### src/rtl/ctrl_pipe.sv
// ctrl_pipe: control-signal pipeline and hazard unit for the 5-stage RISC-V core.
// Carries the decoded ID control bundle through the EX, MEM and WB stage registers.
// Inserts a bubble on a load-use hazard and raises the IF/ID flush for taken branches.
// Exposes each stage's destination register for forwarding, and counts retired instructions.
//
// Ports:
//   clk_i, rst_i         clock, asynchronous active-high reset
//   ID_valid_i           ID holds a real instruction
//   MemWrite_i .. RDaddr_i  decoded control and register fields of the ID instruction
//   RegEqual_i           rs1 == rs2 compare result in ID
//   stall_o, flush_o     combinational hazard outputs (hold PC/IF-ID, clear IF/ID)
//   EX_*, MEM_*, WB_*    per-stage control and destination register
//   retire_cnt_o         count of instructions that completed WB (wraps)
module ctrl_pipe #(
  parameter int unsigned CNT_W = 32
) (
  input  logic             clk_i,
  input  logic             rst_i,
  input  logic             ID_valid_i,
  input  logic             MemWrite_i,
  input  logic             MemRead_i,
  input  logic             MemToReg_i,
  input  logic             ALUSrc_i,
  input  logic             RegWrite_i,
  input  logic             Branch_i,
  input  logic [1:0]       ALUOp_i,
  input  logic             RegEqual_i,
  input  logic [4:0]       RS1addr_i,
  input  logic [4:0]       RS2addr_i,
  input  logic [4:0]       RDaddr_i,
  output logic             stall_o,
  output logic             flush_o,
  output logic [1:0]       EX_ALUOp_o,
  output logic             EX_ALUSrc_o,
  output logic             EX_MemRead_o,
  output logic [4:0]       EX_RDaddr_o,
  output logic             MEM_MemRead_o,
  output logic             MEM_MemWrite_o,
  output logic             MEM_RegWrite_o,
  output logic             MEM_MemToReg_o,
  output logic [4:0]       MEM_RDaddr_o,
  output logic             WB_RegWrite_o,
  output logic             WB_MemToReg_o,
  output logic [4:0]       WB_RDaddr_o,
  output logic [CNT_W-1:0] retire_cnt_o
);

  typedef struct packed {
    logic       valid;
    logic [1:0] alu_op;
    logic       alu_src;
    logic       mem_read;
    logic       mem_write;
    logic       reg_write;
    logic       mem_to_reg;
    logic [4:0] rd;
  } ex_t;

  typedef struct packed {
    logic       valid;
    logic       mem_read;
    logic       mem_write;
    logic       reg_write;
    logic       mem_to_reg;
    logic [4:0] rd;
  } mem_t;

  typedef struct packed {
    logic       valid;
    logic       reg_write;
    logic       mem_to_reg;
    logic [4:0] rd;
  } wb_t;

  ex_t              ex_d, ex_q;
  mem_t             mem_d, mem_q;
  wb_t              wb_d, wb_q;
  logic [CNT_W-1:0] cnt_d, cnt_q;
  logic             stall;
  logic             rs_match;

  // Load-use hazard: the load in EX has not produced its data yet. x0 never hazards.
  always_comb begin
    rs_match = (ex_q.rd == RS1addr_i) | (ex_q.rd == RS2addr_i);
    stall    = ex_q.valid & ex_q.mem_read & (ex_q.rd != 5'd0) & ID_valid_i & rs_match;
  end

  assign stall_o = stall;
  // Stall wins: branch operands may come from the pending load.
  assign flush_o = ID_valid_i & Branch_i & RegEqual_i & ~stall;

  always_comb begin
    ex_d = '0;
    if (ID_valid_i && !stall) begin
      ex_d.valid      = 1'b1;
      ex_d.alu_op     = ALUOp_i;
      ex_d.alu_src    = ALUSrc_i;
      ex_d.mem_read   = MemRead_i;
      ex_d.mem_write  = MemWrite_i;
      ex_d.reg_write  = RegWrite_i;
      ex_d.mem_to_reg = MemToReg_i;
      ex_d.rd         = RDaddr_i;
    end

    // EX/MEM/WB always advance; a stall only holds the front end.
    mem_d            = '0;
    mem_d.valid      = ex_q.valid;
    mem_d.mem_read   = ex_q.mem_read;
    mem_d.mem_write  = ex_q.mem_write;
    mem_d.reg_write  = ex_q.reg_write;
    mem_d.mem_to_reg = ex_q.mem_to_reg;
    mem_d.rd         = ex_q.rd;

    wb_d            = '0;
    wb_d.valid      = mem_q.valid;
    wb_d.reg_write  = mem_q.reg_write;
    wb_d.mem_to_reg = mem_q.mem_to_reg;
    wb_d.rd         = mem_q.rd;

    cnt_d = cnt_q;
    if (wb_q.valid) begin
      cnt_d = cnt_q + CNT_W'(1);
    end
  end

  always_ff @(posedge clk_i or posedge rst_i) begin
    if (rst_i) begin
      ex_q  <= '0;
      mem_q <= '0;
      wb_q  <= '0;
      cnt_q <= '0;
    end else begin
      ex_q  <= ex_d;
      mem_q <= mem_d;
      wb_q  <= wb_d;
      cnt_q <= cnt_d;
    end
  end

  always_comb begin
    EX_ALUOp_o     = ex_q.alu_op & {2{ex_q.valid}};
    EX_ALUSrc_o    = ex_q.alu_src & ex_q.valid;
    EX_MemRead_o   = ex_q.mem_read & ex_q.valid;
    EX_RDaddr_o    = ex_q.rd & {5{ex_q.valid}};
    MEM_MemRead_o  = mem_q.mem_read & mem_q.valid;
    MEM_MemWrite_o = mem_q.mem_write & mem_q.valid;
    MEM_RegWrite_o = mem_q.reg_write & mem_q.valid;
    MEM_MemToReg_o = mem_q.mem_to_reg & mem_q.valid;
    MEM_RDaddr_o   = mem_q.rd & {5{mem_q.valid}};
    WB_RegWrite_o  = wb_q.reg_write & wb_q.valid;
    WB_MemToReg_o  = wb_q.mem_to_reg & wb_q.valid;
    WB_RDaddr_o    = wb_q.rd & {5{wb_q.valid}};
    retire_cnt_o   = cnt_q;
  end

endmodule

### config.mk
export PLATFORM = asap7
export DESIGN_NAME = ctrl_pipe
export DESIGN_NICKNAME = d
export VERILOG_FILES = /design/src/rtl/ctrl_pipe.sv
export SDC_FILE = /design/constraint.sdc
export NUM_CORES = 1
export LEC_CHECK = 0
export ABC_AREA = 1
export BUFFER_PORTS_ARGS = -buffer_cell BUFx3_ASAP7_75t_R
export CAP_MARGIN = 20
export CORE_MARGIN = 1.5
export CORE_UTILIZATION = 49
export CORNER = TC
export DETAILED_ROUTE_END_ITERATION = 6
export PLACE_DENSITY_LB_ADDON = 0.15
export SETUP_SLACK_MARGIN = 20.0
export SYNTH_ARGS = -nofsm -noshare
export SYNTH_HDL_FRONTEND = slang
export SYNTH_SLANG_ARGS = --single-unit
### constraint.sdc
# times in ps, capacitances in fF
create_clock -name clk_i -period 230 [get_ports clk_i]
set_input_delay 34.5 -clock clk_i [delete_from_list [all_inputs] [get_ports clk_i]]
set_output_delay 34.5 -clock clk_i [all_outputs]
set_load 2 [all_outputs]
==> impl_results.md, run 1 <==
- Status: complete, but fails checks
- Failing checks: setup timing
- Yosys cell types: 23
- Worst slew margin: about 71%
- Synth Flop Type: DFFASRHQNx1
- Setup violators final: 71
- Dominant cells by area after synthesis: DFFASRHQNx1 51%, NOR2x1 12%, XOR2x2 6.8%, INVx1 5.1%, NAND2x1 3.5%
- WHS: ~10 ps
- Final Max Tran Viols: 0
- Dpl ws: -27.0 ps
- Final net count: roughly 620
- Routed wire per std cell: 1.78 µm
- Yosys reg bits: 63
- Most frequent cells in the layout: 132 x BUFx3, 63 x DFFASRHQNx1, 63 x TIEHIx1
- Overall power: between 0.8 and 0.9 mW
- Final Instance Area: 77.8 µm²
- Area occupied by multi-input gates: around 22 µm²
- Final Skew: around 7.5 ps
- Routed Antenna Nets: 0
- Share of layout cells above drive strength 1: roughly 58%
- Num CTS Buffers: 9
- Post-Syn Instances: slightly above 300
- Total global routing overflow: 0
- Internal Power: between 0.5 and 0.6 mW
- # IOs: 86
- Routed via count: 3723
- Root buffer cell: BUFx2
- Hpwl dp: between 700 and 800 µm
- Num rows: 35
- Yosys warns: 1
- Psw: approximately 0.32 mW
- Fin crit share: 145%
- Final WL: 1190 µm
- Setup TNS: -2067 ps
- Maximum number of pins on one net before global-route repair: 46
- Maximum vdd ir drop: 5.01 mV
- Die area: roughly 160 µm²
- Die height: approximately 13 µm
- Core area: 92.4 µm²
- WL M3: around 640 µm
- Dominant cell type by area after synthesis: DFFASRHQNx1
- Final-report hold violation count: 0
- Leading cell type in the layout, fill and taps excluded: BUFx3
- Port bufs: 85
- Sink Count: 63
- Worst-Skew Late Latency: between 60 and 70 ps
- CTS tree: built
- Vias per cell: around 5.6
- DR iter-0 viols: 69
- Syn Area/Cell: 0.153 µm²
- M4 wire length: about 120 µm
- P per Cell Area: 10900 nW/µm²
- Unrepaired setup endpoints after global routing: yes
- Share of flip-flops with an asynchronous set or reset: 100%
- # DRC: 0
- First-pass GRT wire length: 1700 µm
- Number of H-tree levels: 3
- First-pass iteration count of the detailed router: 5
- Wl on M2: 386 µm
- Sequential Power Share: between 30% and 40%
- Placed cell areas: roughly 63 µm²
- Register area: about 24 µm²
- Final WS setup: -103 ps
- Crit Path Max Fanout: 5
- Startpoint Class: flop
- Clock network fraction of design power: between 20% and 30%
- Vias in the first global route: around 3600
- Measured slew at the worst slew-check pin: 93.5 ps
- Minimum clock period: between 300 and 400 ps
- CTS clk-pin slew, worst paths: between 40 and 50 ps
- MaxCap Viol Count: 0
- Max frequency: approximately 3000 MHz
- Min-Delay Path Class: input pin to flop
- # diodes: 0
- Total track usage: between 8 and 9%
- Setup CP Type: flop to output port
- Critical Path AT: ~300 ps
- Starting Density: around half
- Die X: between 10 and 15 µm
- P&R area growth vs syn: 65.7%
- CP required: 196 ps
- Syn Std Cell Area: ~47 µm²
- Register area share after synthesis: between 50% and 60%
- Fill cell count: between 300 and 400
- Sw Ratio: a little under two fifths
- GPL Wtd Cong: roughly 0.52
- Pleak: roughly 77 nW
- Yosys top cell area share: 50.8%
- Clock buffer depth: 2
- Combinational share of power: 44.5%
- Critical path capture point type: output port
-- timing repair --
item / in CTS / in global routing
pin swaps: 41 / 26
resized for setup: 100 / 30
setup buffers: 41 / 18
endpoints found under the hold margin: 30 / 0
cloned: 2 / 1
hold buffers: 26 / 0
endpoints found under the setup margin: 98 / 100
-- metrics by stage --
stage,util [%],cells
global route,84.3,667
finish,84.3,667
floorplan,-,369
global placement,68.3,563
detailed placement,68.3,563
CTS,80.6,648
-- final timing paths --
kind / start / endpoint / slack (ps) / cells past startpoint
min in group asynchronous: rst_i / retire_cnt_o[30] / 14 / 4
hold / removal: MemWrite_i / ex_q[7] / 10 / 4
setup / recovery: ex_q[0] / flush_o / -103 / 7
max in group asynchronous: rst_i / retire_cnt_o[3] / 122 / 5
setup reg to reg: ex_q[0] / ex_q[10] / -71 / 10
hold reg to reg: mem_q[0] / wb_q[0] / 43 / 1
-- layout make-up --
cell class	instances	share of cell area (%)
tie cells	63	3.54
flip-flops and latches	63	30.7
inverters	58	4.05
multi-input cells	181	28.3
well taps	70	2.62
clock buffers	9	0.843
clock inverters	7	1.14
repair buffers	216	28.8
-- worst max-delay path, cell delays in order (launching register included) --
cell and delay (ps):
DFFASRHQNx1 85, XNOR2x2 44, NOR2x1 14, NAND3x1 13, AOI21x1 21, NOR2x2 16, AND2x4 21, BUFx6f 16
-- state kept, by name, summed over array words and instances, names as in the netlist --
register      flops
retire_cnt_o     32
mem_q            10
ex_q             13
wb_q              8
-- power groups by stage --
stage | registers, mW | logic, mW | clock network (mW)
after detailed placement | 0.279 | 0.232 | 0
final | 0.273 | 0.379 | 0.199
after CTS | 0.271 | 0.332 | 0.199
after global placement | 0.278 | 0.230 | 0
after global routing | 0.274 | 0.391 | 0.211
after floorplan | 0.284 | 0.128 | 0
-- Yosys cell counts, types with 3 or more instances --
cell type and number:
AND2x2 15, AND2x4 9, AND3x1 9, AO21x1 5, AOI21x1 7, DFFASRHQNx1 63
INVx1 55, INVx2 3, NAND2x1 19, NAND3x1 8, NOR2x1 64, NOR3x1 4
OA21x2 5, XNOR2x2 8, XOR2x2 20
-- cell families (layout without fill, tap and decap cells) --
| kind of cell | Yosys count | after routing | share of synthesized area, % |
|---|---|---|---|
| XOR/XNOR | 28 | 28 | 9.56 |
| flip-flops | 63 | 63 | 50.8 |
| buffers and inverters | 62 | 290 | 6.92 |
| AO/OA/AOI/OAI | 19 | 19 | 4.25 |
| other | 1 | 63 | 0.0931 |
| AND/OR/NAND/NOR | 134 | 134 | 28.3 |
-- routing by layer --
layer,vias to the layer above,GRT usage (%),part of all wire [%]
M3,231,17.5,54
M1,1414,-,-
M5,0,2.59,4.2
M6,0,0,0
M4,57,3.00,9.7
M2,2021,16.1,32
M7,-,0,0
(Power assumes the default switching activity.)
==> run 2: changes to the inputs <==
CORE_UTILIZATION = 55   (was 49)
clock period = 350 ps   (was 230 ps; I/O delays follow)
==> run 2 against run 1 <==
Effect of this change:
- the run now ends clean
- cell count is 16% lower
- clock power is 29% lower
- largest cell class unchanged
- non-clock buffer count is 105 lower
==> impl_results.md, run 2 (same netlist as run 1, synthesis figures left out) <==
- Vias in the first global route: roughly 3000
- Pleak: around 47 nW
- Unrepaired setup endpoints after global routing: yes
- DR iter-0 viols: 61
- Measured slew at the worst slew-check pin: about 120 ps
- CP Cell Sequence: XNOR2x2, NOR2x1, NAND3x1, AOI21x1, NOR2x2, AND2x4, BUFx6f
- # diodes: 0
- Crit path largest cell delay: 83 ps
- R2R Setup Slk: ~65 ps
- Max frequency: between 2000 and 3000 MHz
- Min-Delay Path Class: input pin to asynchronous set/reset pin
- Crit path buffers/inverters: 1
- Critical path capture point type: output port
- Minimum clock period: between 300 and 400 ps
- Setup TNS: 0 ps
- Sink Count: 63
- Port bufs: between 80 and 90
- Num rows: 33
- P per Cell Area: 7240 nW/µm²
- Final net count: slightly above 500
- Fin cells: about 560
- Worst slew margin: a little over three fifths
- Share of layout cells above drive strength 1: just under 40%
- MaxCap Viol Count: 0
- Placed cells: 520
- First-pass GRT wire length: 1380 µm
- Root buffer cell: BUFx2
- Final-report hold violation count: 0
- Total global routing overflow: 0
- Starting Density: approximately 57%
- Maximum vdd ir drop: roughly 3.2 mV
- Final WL: about 900 µm
- CTS tree: built
- Crit path max-delay family: flip-flops
- CTS clk-pin slew, worst paths: roughly 36 ps
- First-pass iteration count of the detailed router: 4
- Max FFs per register: 32
- Die area: approximately 150 µm²
- Setup CP Type: flop to output port
- Total track usage: 7.11%
- GPL Wtd Cong: 0.514
- Die X: around 12 µm
- Routed wire per std cell: around 1.6 µm
- P&R area growth vs syn: 32.5%
- Critical Path AT: ~290 ps
- Hpwl dp: between 600 and 700 µm
- Die height: 12.2 µm
- Leading cell type in the layout, fill and taps excluded: BUFx3
- Reg2reg end: ex_q[9]
- RR Startpoint: ex_q[3]
- Placed cell areas: slightly below 60 µm²
- Clock buffer depth: 2
- Final Skew: around 6.2 ps
- Worst-Skew Late Latency: between 60 and 70 ps
- Final Instance Area: 62.3 µm²
- Vias per cell: 5.56
- Crit Path Max Fanout: 5
- Most frequent cells in the layout: 96 x BUFx3, 64 x NOR2x1, 63 x DFFASRHQNx1, 63 x TIEHIx1, 54 x INVx1
- Final Max Tran Viols: 0
- Fin crit share: 98.8%
- Critical path's slowest cell: DFFASRHQNx1
- Routed via count: slightly above 3000
- # IOs: 86
- Setup violators final: 0
- Routed Antenna Nets: 0
- WHS: around 5.0 ps
- Cells on worst reg2reg path: 8
- Num CTS Buffers: 9
- CP required: a little under 300 ps
- Number of H-tree levels: 3
- Fill cell count: just over 400
- # DRC: 0
- Startpoint Class: flop
- Maximum number of pins on one net before global-route repair: 37
- Status: completed
- Core area: between 80 and 90 µm²
==> run 2: cell types whose count changed in the layout (fill, tap and decap cells not counted), sizes merged <==
cell     previous run  this run
BUF               225       122
CKINVDC             1         0
INV                64        63
==> run 2: where the power goes <==
part,internal (mW),total (mW),switching (mW)
registers,0.165,0.184,0.0189
clock network,0.0573,0.142,0.0843
logic,0.0633,0.125,0.0620
total,0.285,0.451,0.165
==> run 2: metal layers <==
metal  GRT usage [%]  vias up  wire, µm
M7                 0        -         0
M6                 0        0         0
M5              2.90        0        55
M4              3.27       52       103
M3              14.1      195       427
M2              14.7     1649       306
M1                 -     1207         -
==> run 2: worst max-delay path by stage <==
stage / slack [ps] / endpoint / cells past startpoint / startpoint
after floorplan: 81 / flush_o / 7 / ex_q[12]
after global routing: -5 / flush_o / 7 / ex_q[3]
final: 4 / flush_o / 7 / ex_q[3]
after global placement: 81 / flush_o / 7 / ex_q[3]
after CTS: 2 / flush_o / 7 / ex_q[3]
after detailed placement: 72 / retire_cnt_o[23] / 7 / retire_cnt_o[0]
==> run 2: metrics by stage <==
stage / util [%] / setup slack (ps) / power (mW)
5_1_grt: 76.1 / -5.31 / 0.465
3_5_place_dp: 71.9 / 72.1 / 0.309
2_1_floorplan: - / 81.4 / 0.270
6_report: 76.1 / 4.28 / 0.451
3_3_place_gp: 71.9 / 80.6 / 0.308
4_1_cts: 75.0 / 2.09 / 0.450
==> run 2: area by class of cell <==
type                            count  area, µm²  area share [%]
Clock buffer                       11       1.06            1.71
Timing Repair Buffer              111       9.71            15.6
Sequential cell                    63       23.9            38.4
Tap cell                           66       1.92            3.09
Inverter                           58       2.60            4.17
Multi-Input combinational cell    181       19.9            31.9
Tie cell                           63       2.76            4.43
Clock inverter                      5      0.467           0.749
==> run 2: timing repair <==
item,in CTS,in global routing
resized for setup,0,4
setup buffers,7,3
hold buffers,5,7
endpoints found under the hold margin,5,7
endpoints found under the setup margin,1,2
pin swaps,5,1
==> run 3: changes to the inputs <==
SETUP_SLACK_MARGIN = not set   (was 20.0)
==> run 3 against run 2 <==
Effect of this change:
- die area unchanged
- critical path depth did not move
- flip-flop and latch count is the same
- routed wire length fell by 2.6%
- register-to-register slack barely moved
- via count fell by 1.2%
- final area shrank 0.52%
- sequential power about the same
- maximum frequency is 0.20% lower
- count of clock-buffer cells in the layout unchanged
- clock skew rose by 0.37 ps
- critical path type unchanged
- critical endpoint unchanged
- largest power group unchanged
- highest routed layer unchanged
==> impl_results.md, run 3 (same netlist as run 1, synthesis figures left out) <==
- Total global routing overflow: 0
- # diodes: 0
- CTS tree: built
- Setup CP Type: flop to output port
- Die area: 150 µm²
- Die height: roughly 12 µm
- Critical path capture point type: output port
- Min-Delay Path Class: input pin to asynchronous set/reset pin
- Max FFs per register: 32
- Crit path largest cell delay: 84 ps
- Cells on worst reg2reg path: 8
- M4 wire length: 100 µm
- Unrepaired setup endpoints after global routing: yes
- Starting Density: 57.4%
- Leading cell type in the layout, fill and taps excluded: BUFx3
- Num CTS Buffers: 9
- Fin crit share: between 90% and 100%
- P per Cell Area: 7260 nW/µm²
- CP required: between 200 and 300 ps
- Final WL: between 800 and 900 µm
- # DRC: 0
- GPL Wtd Cong: approximately 0.5
- Fin cells: between 500 and 600
- Status: completed
- Vias per cell: around 5.5
- Worst-Skew Late Latency: 63 ps
- Root buffer cell: BUFx2
- Critical Path AT: around 290 ps
- CTS clk-pin slew, worst paths: roughly 37 ps
- Sink Count: 63
- Final-report hold violation count: 0
- Maximum number of pins on one net before global-route repair: 37
- Routed via count: between 3000 and 4000
- Total track usage: ~7.1%
- Fill cell count: roughly 420
- Final Max Tran Viols: 0
- Number of H-tree levels: 3
- P&R area growth vs syn: 31.8%
- MaxCap Viol Count: 0
- Hpwl dp: 694 µm
- Measured slew at the worst slew-check pin: 119 ps
- Port bufs: 85
- Placed cells: 520
- Clock buffer depth: 2
- Share of layout cells above drive strength 1: a little under two fifths
- Final Instance Area: roughly 62 µm²
- Die X: roughly 12 µm
- Wl on M2: slightly below 300 µm
- Routed wire per std cell: approximately 1.6 µm
- Critical path's slowest cell: DFFASRHQNx1
- Vias in the first global route: approximately 3000
- Final net count: between 500 and 600
- First-pass GRT wire length: around 1400 µm
- Setup TNS: 0 ps
- Final Skew: 6.59 ps
- Maximum vdd ir drop: 2.88 mV
- Minimum clock period: about 350 ps
- Top Metal Used: M5
- Setup violators final: 0
- Final Util: between 70% and 80%
- First-pass iteration count of the detailed router: 3
- CP startpoint: ex_q[2]
- Critical Path Stages: 7
- Crit path max-delay family: flip-flops
- # IOs: 86
- Num rows: 33
- RR Startpoint: ex_q[2]
- Crit Path Max Fanout: 5
- Most frequent cells in the layout: 94 x BUFx3, 64 x NOR2x1, 63 x DFFASRHQNx1, 63 x TIEHIx1, 54 x INVx1
- DR iter-0 viols: 61
- Routed Antenna Nets: 0
- Crit path buffers/inverters: 1
- Worst slew margin: 63.0%
- Core area: around 82 µm²
- CP Cell Sequence: XNOR2x2, NOR2x1, NAND3x1, AOI21x1, NOR2x2, AND2x4, BUFx6f
- Max frequency: 2890 MHz
- Pleak: around 46 nW
- Placed cell areas: between 50 and 60 µm²
- WL M3: about 420 µm
- Startpoint Class: flop
## run 3: layout make-up
type | instances | area [µm²] | area share (%)
Clock inverter | 5 | 0.467 | 0.753
Inverter | 58 | 2.60 | 4.19
Clock buffer | 11 | 1.06 | 1.72
Timing Repair Buffer | 108 | 9.39 | 15.2
Tie cell | 63 | 2.76 | 4.45
Multi-Input combinational cell | 181 | 19.9 | 32.1
Tap cell | 66 | 1.92 | 3.11
Sequential cell | 63 | 23.9 | 38.6
## run 3: worst paths after layout
check	end	slack, ps
setup / recovery	flush_o	4
hold / removal	wb_q[2]	5
setup reg to reg	ex_q[9]	64
hold reg to reg	mem_q[5]	45
max in group asynchronous	retire_cnt_o[9]	248
min in group clk_i	ex_q[4]	17
## run 3: what timing repair did
action,CTS,global route
pin swaps,0,8
setup buffers,2,5
hold buffers,5,7
hold endpoints to repair,5,7
setup endpoints to repair,1,1
resized for setup,0,2
## run 3: report_power, final
group	total, mW	internal [mW]	switching (mW)
Clock	0.142	0.0573	0.0848
Combinational	0.124	0.0627	0.0611
Sequential	0.184	0.165	0.0191
Total	0.450	0.285	0.165
## run 3: routing by layer
metal  track usage (%)  vias to the layer above
M7                   0                        -
M6                   0                        0
M5                2.85                        0
M4                3.30                       54
M3                13.9                      178
M2                14.6                     1632
M1                   -                     1201
## run 3: metrics by stage
| stage | setup slack [ps] | power [mW] | hold slack [ps] |
|---|---|---|---|
| finish | 3.58 | 0.450 | 4.69 |
| detailed placement | 72.1 | 0.309 | 47.7 |
| CTS | 0.198 | 0.449 | 0.00162 |
| global route | -7.11 | 0.464 | 4.38 |
| floorplan | 81.4 | 0.270 | 46.6 |
| global placement | 80.6 | 0.308 | 46.9 |
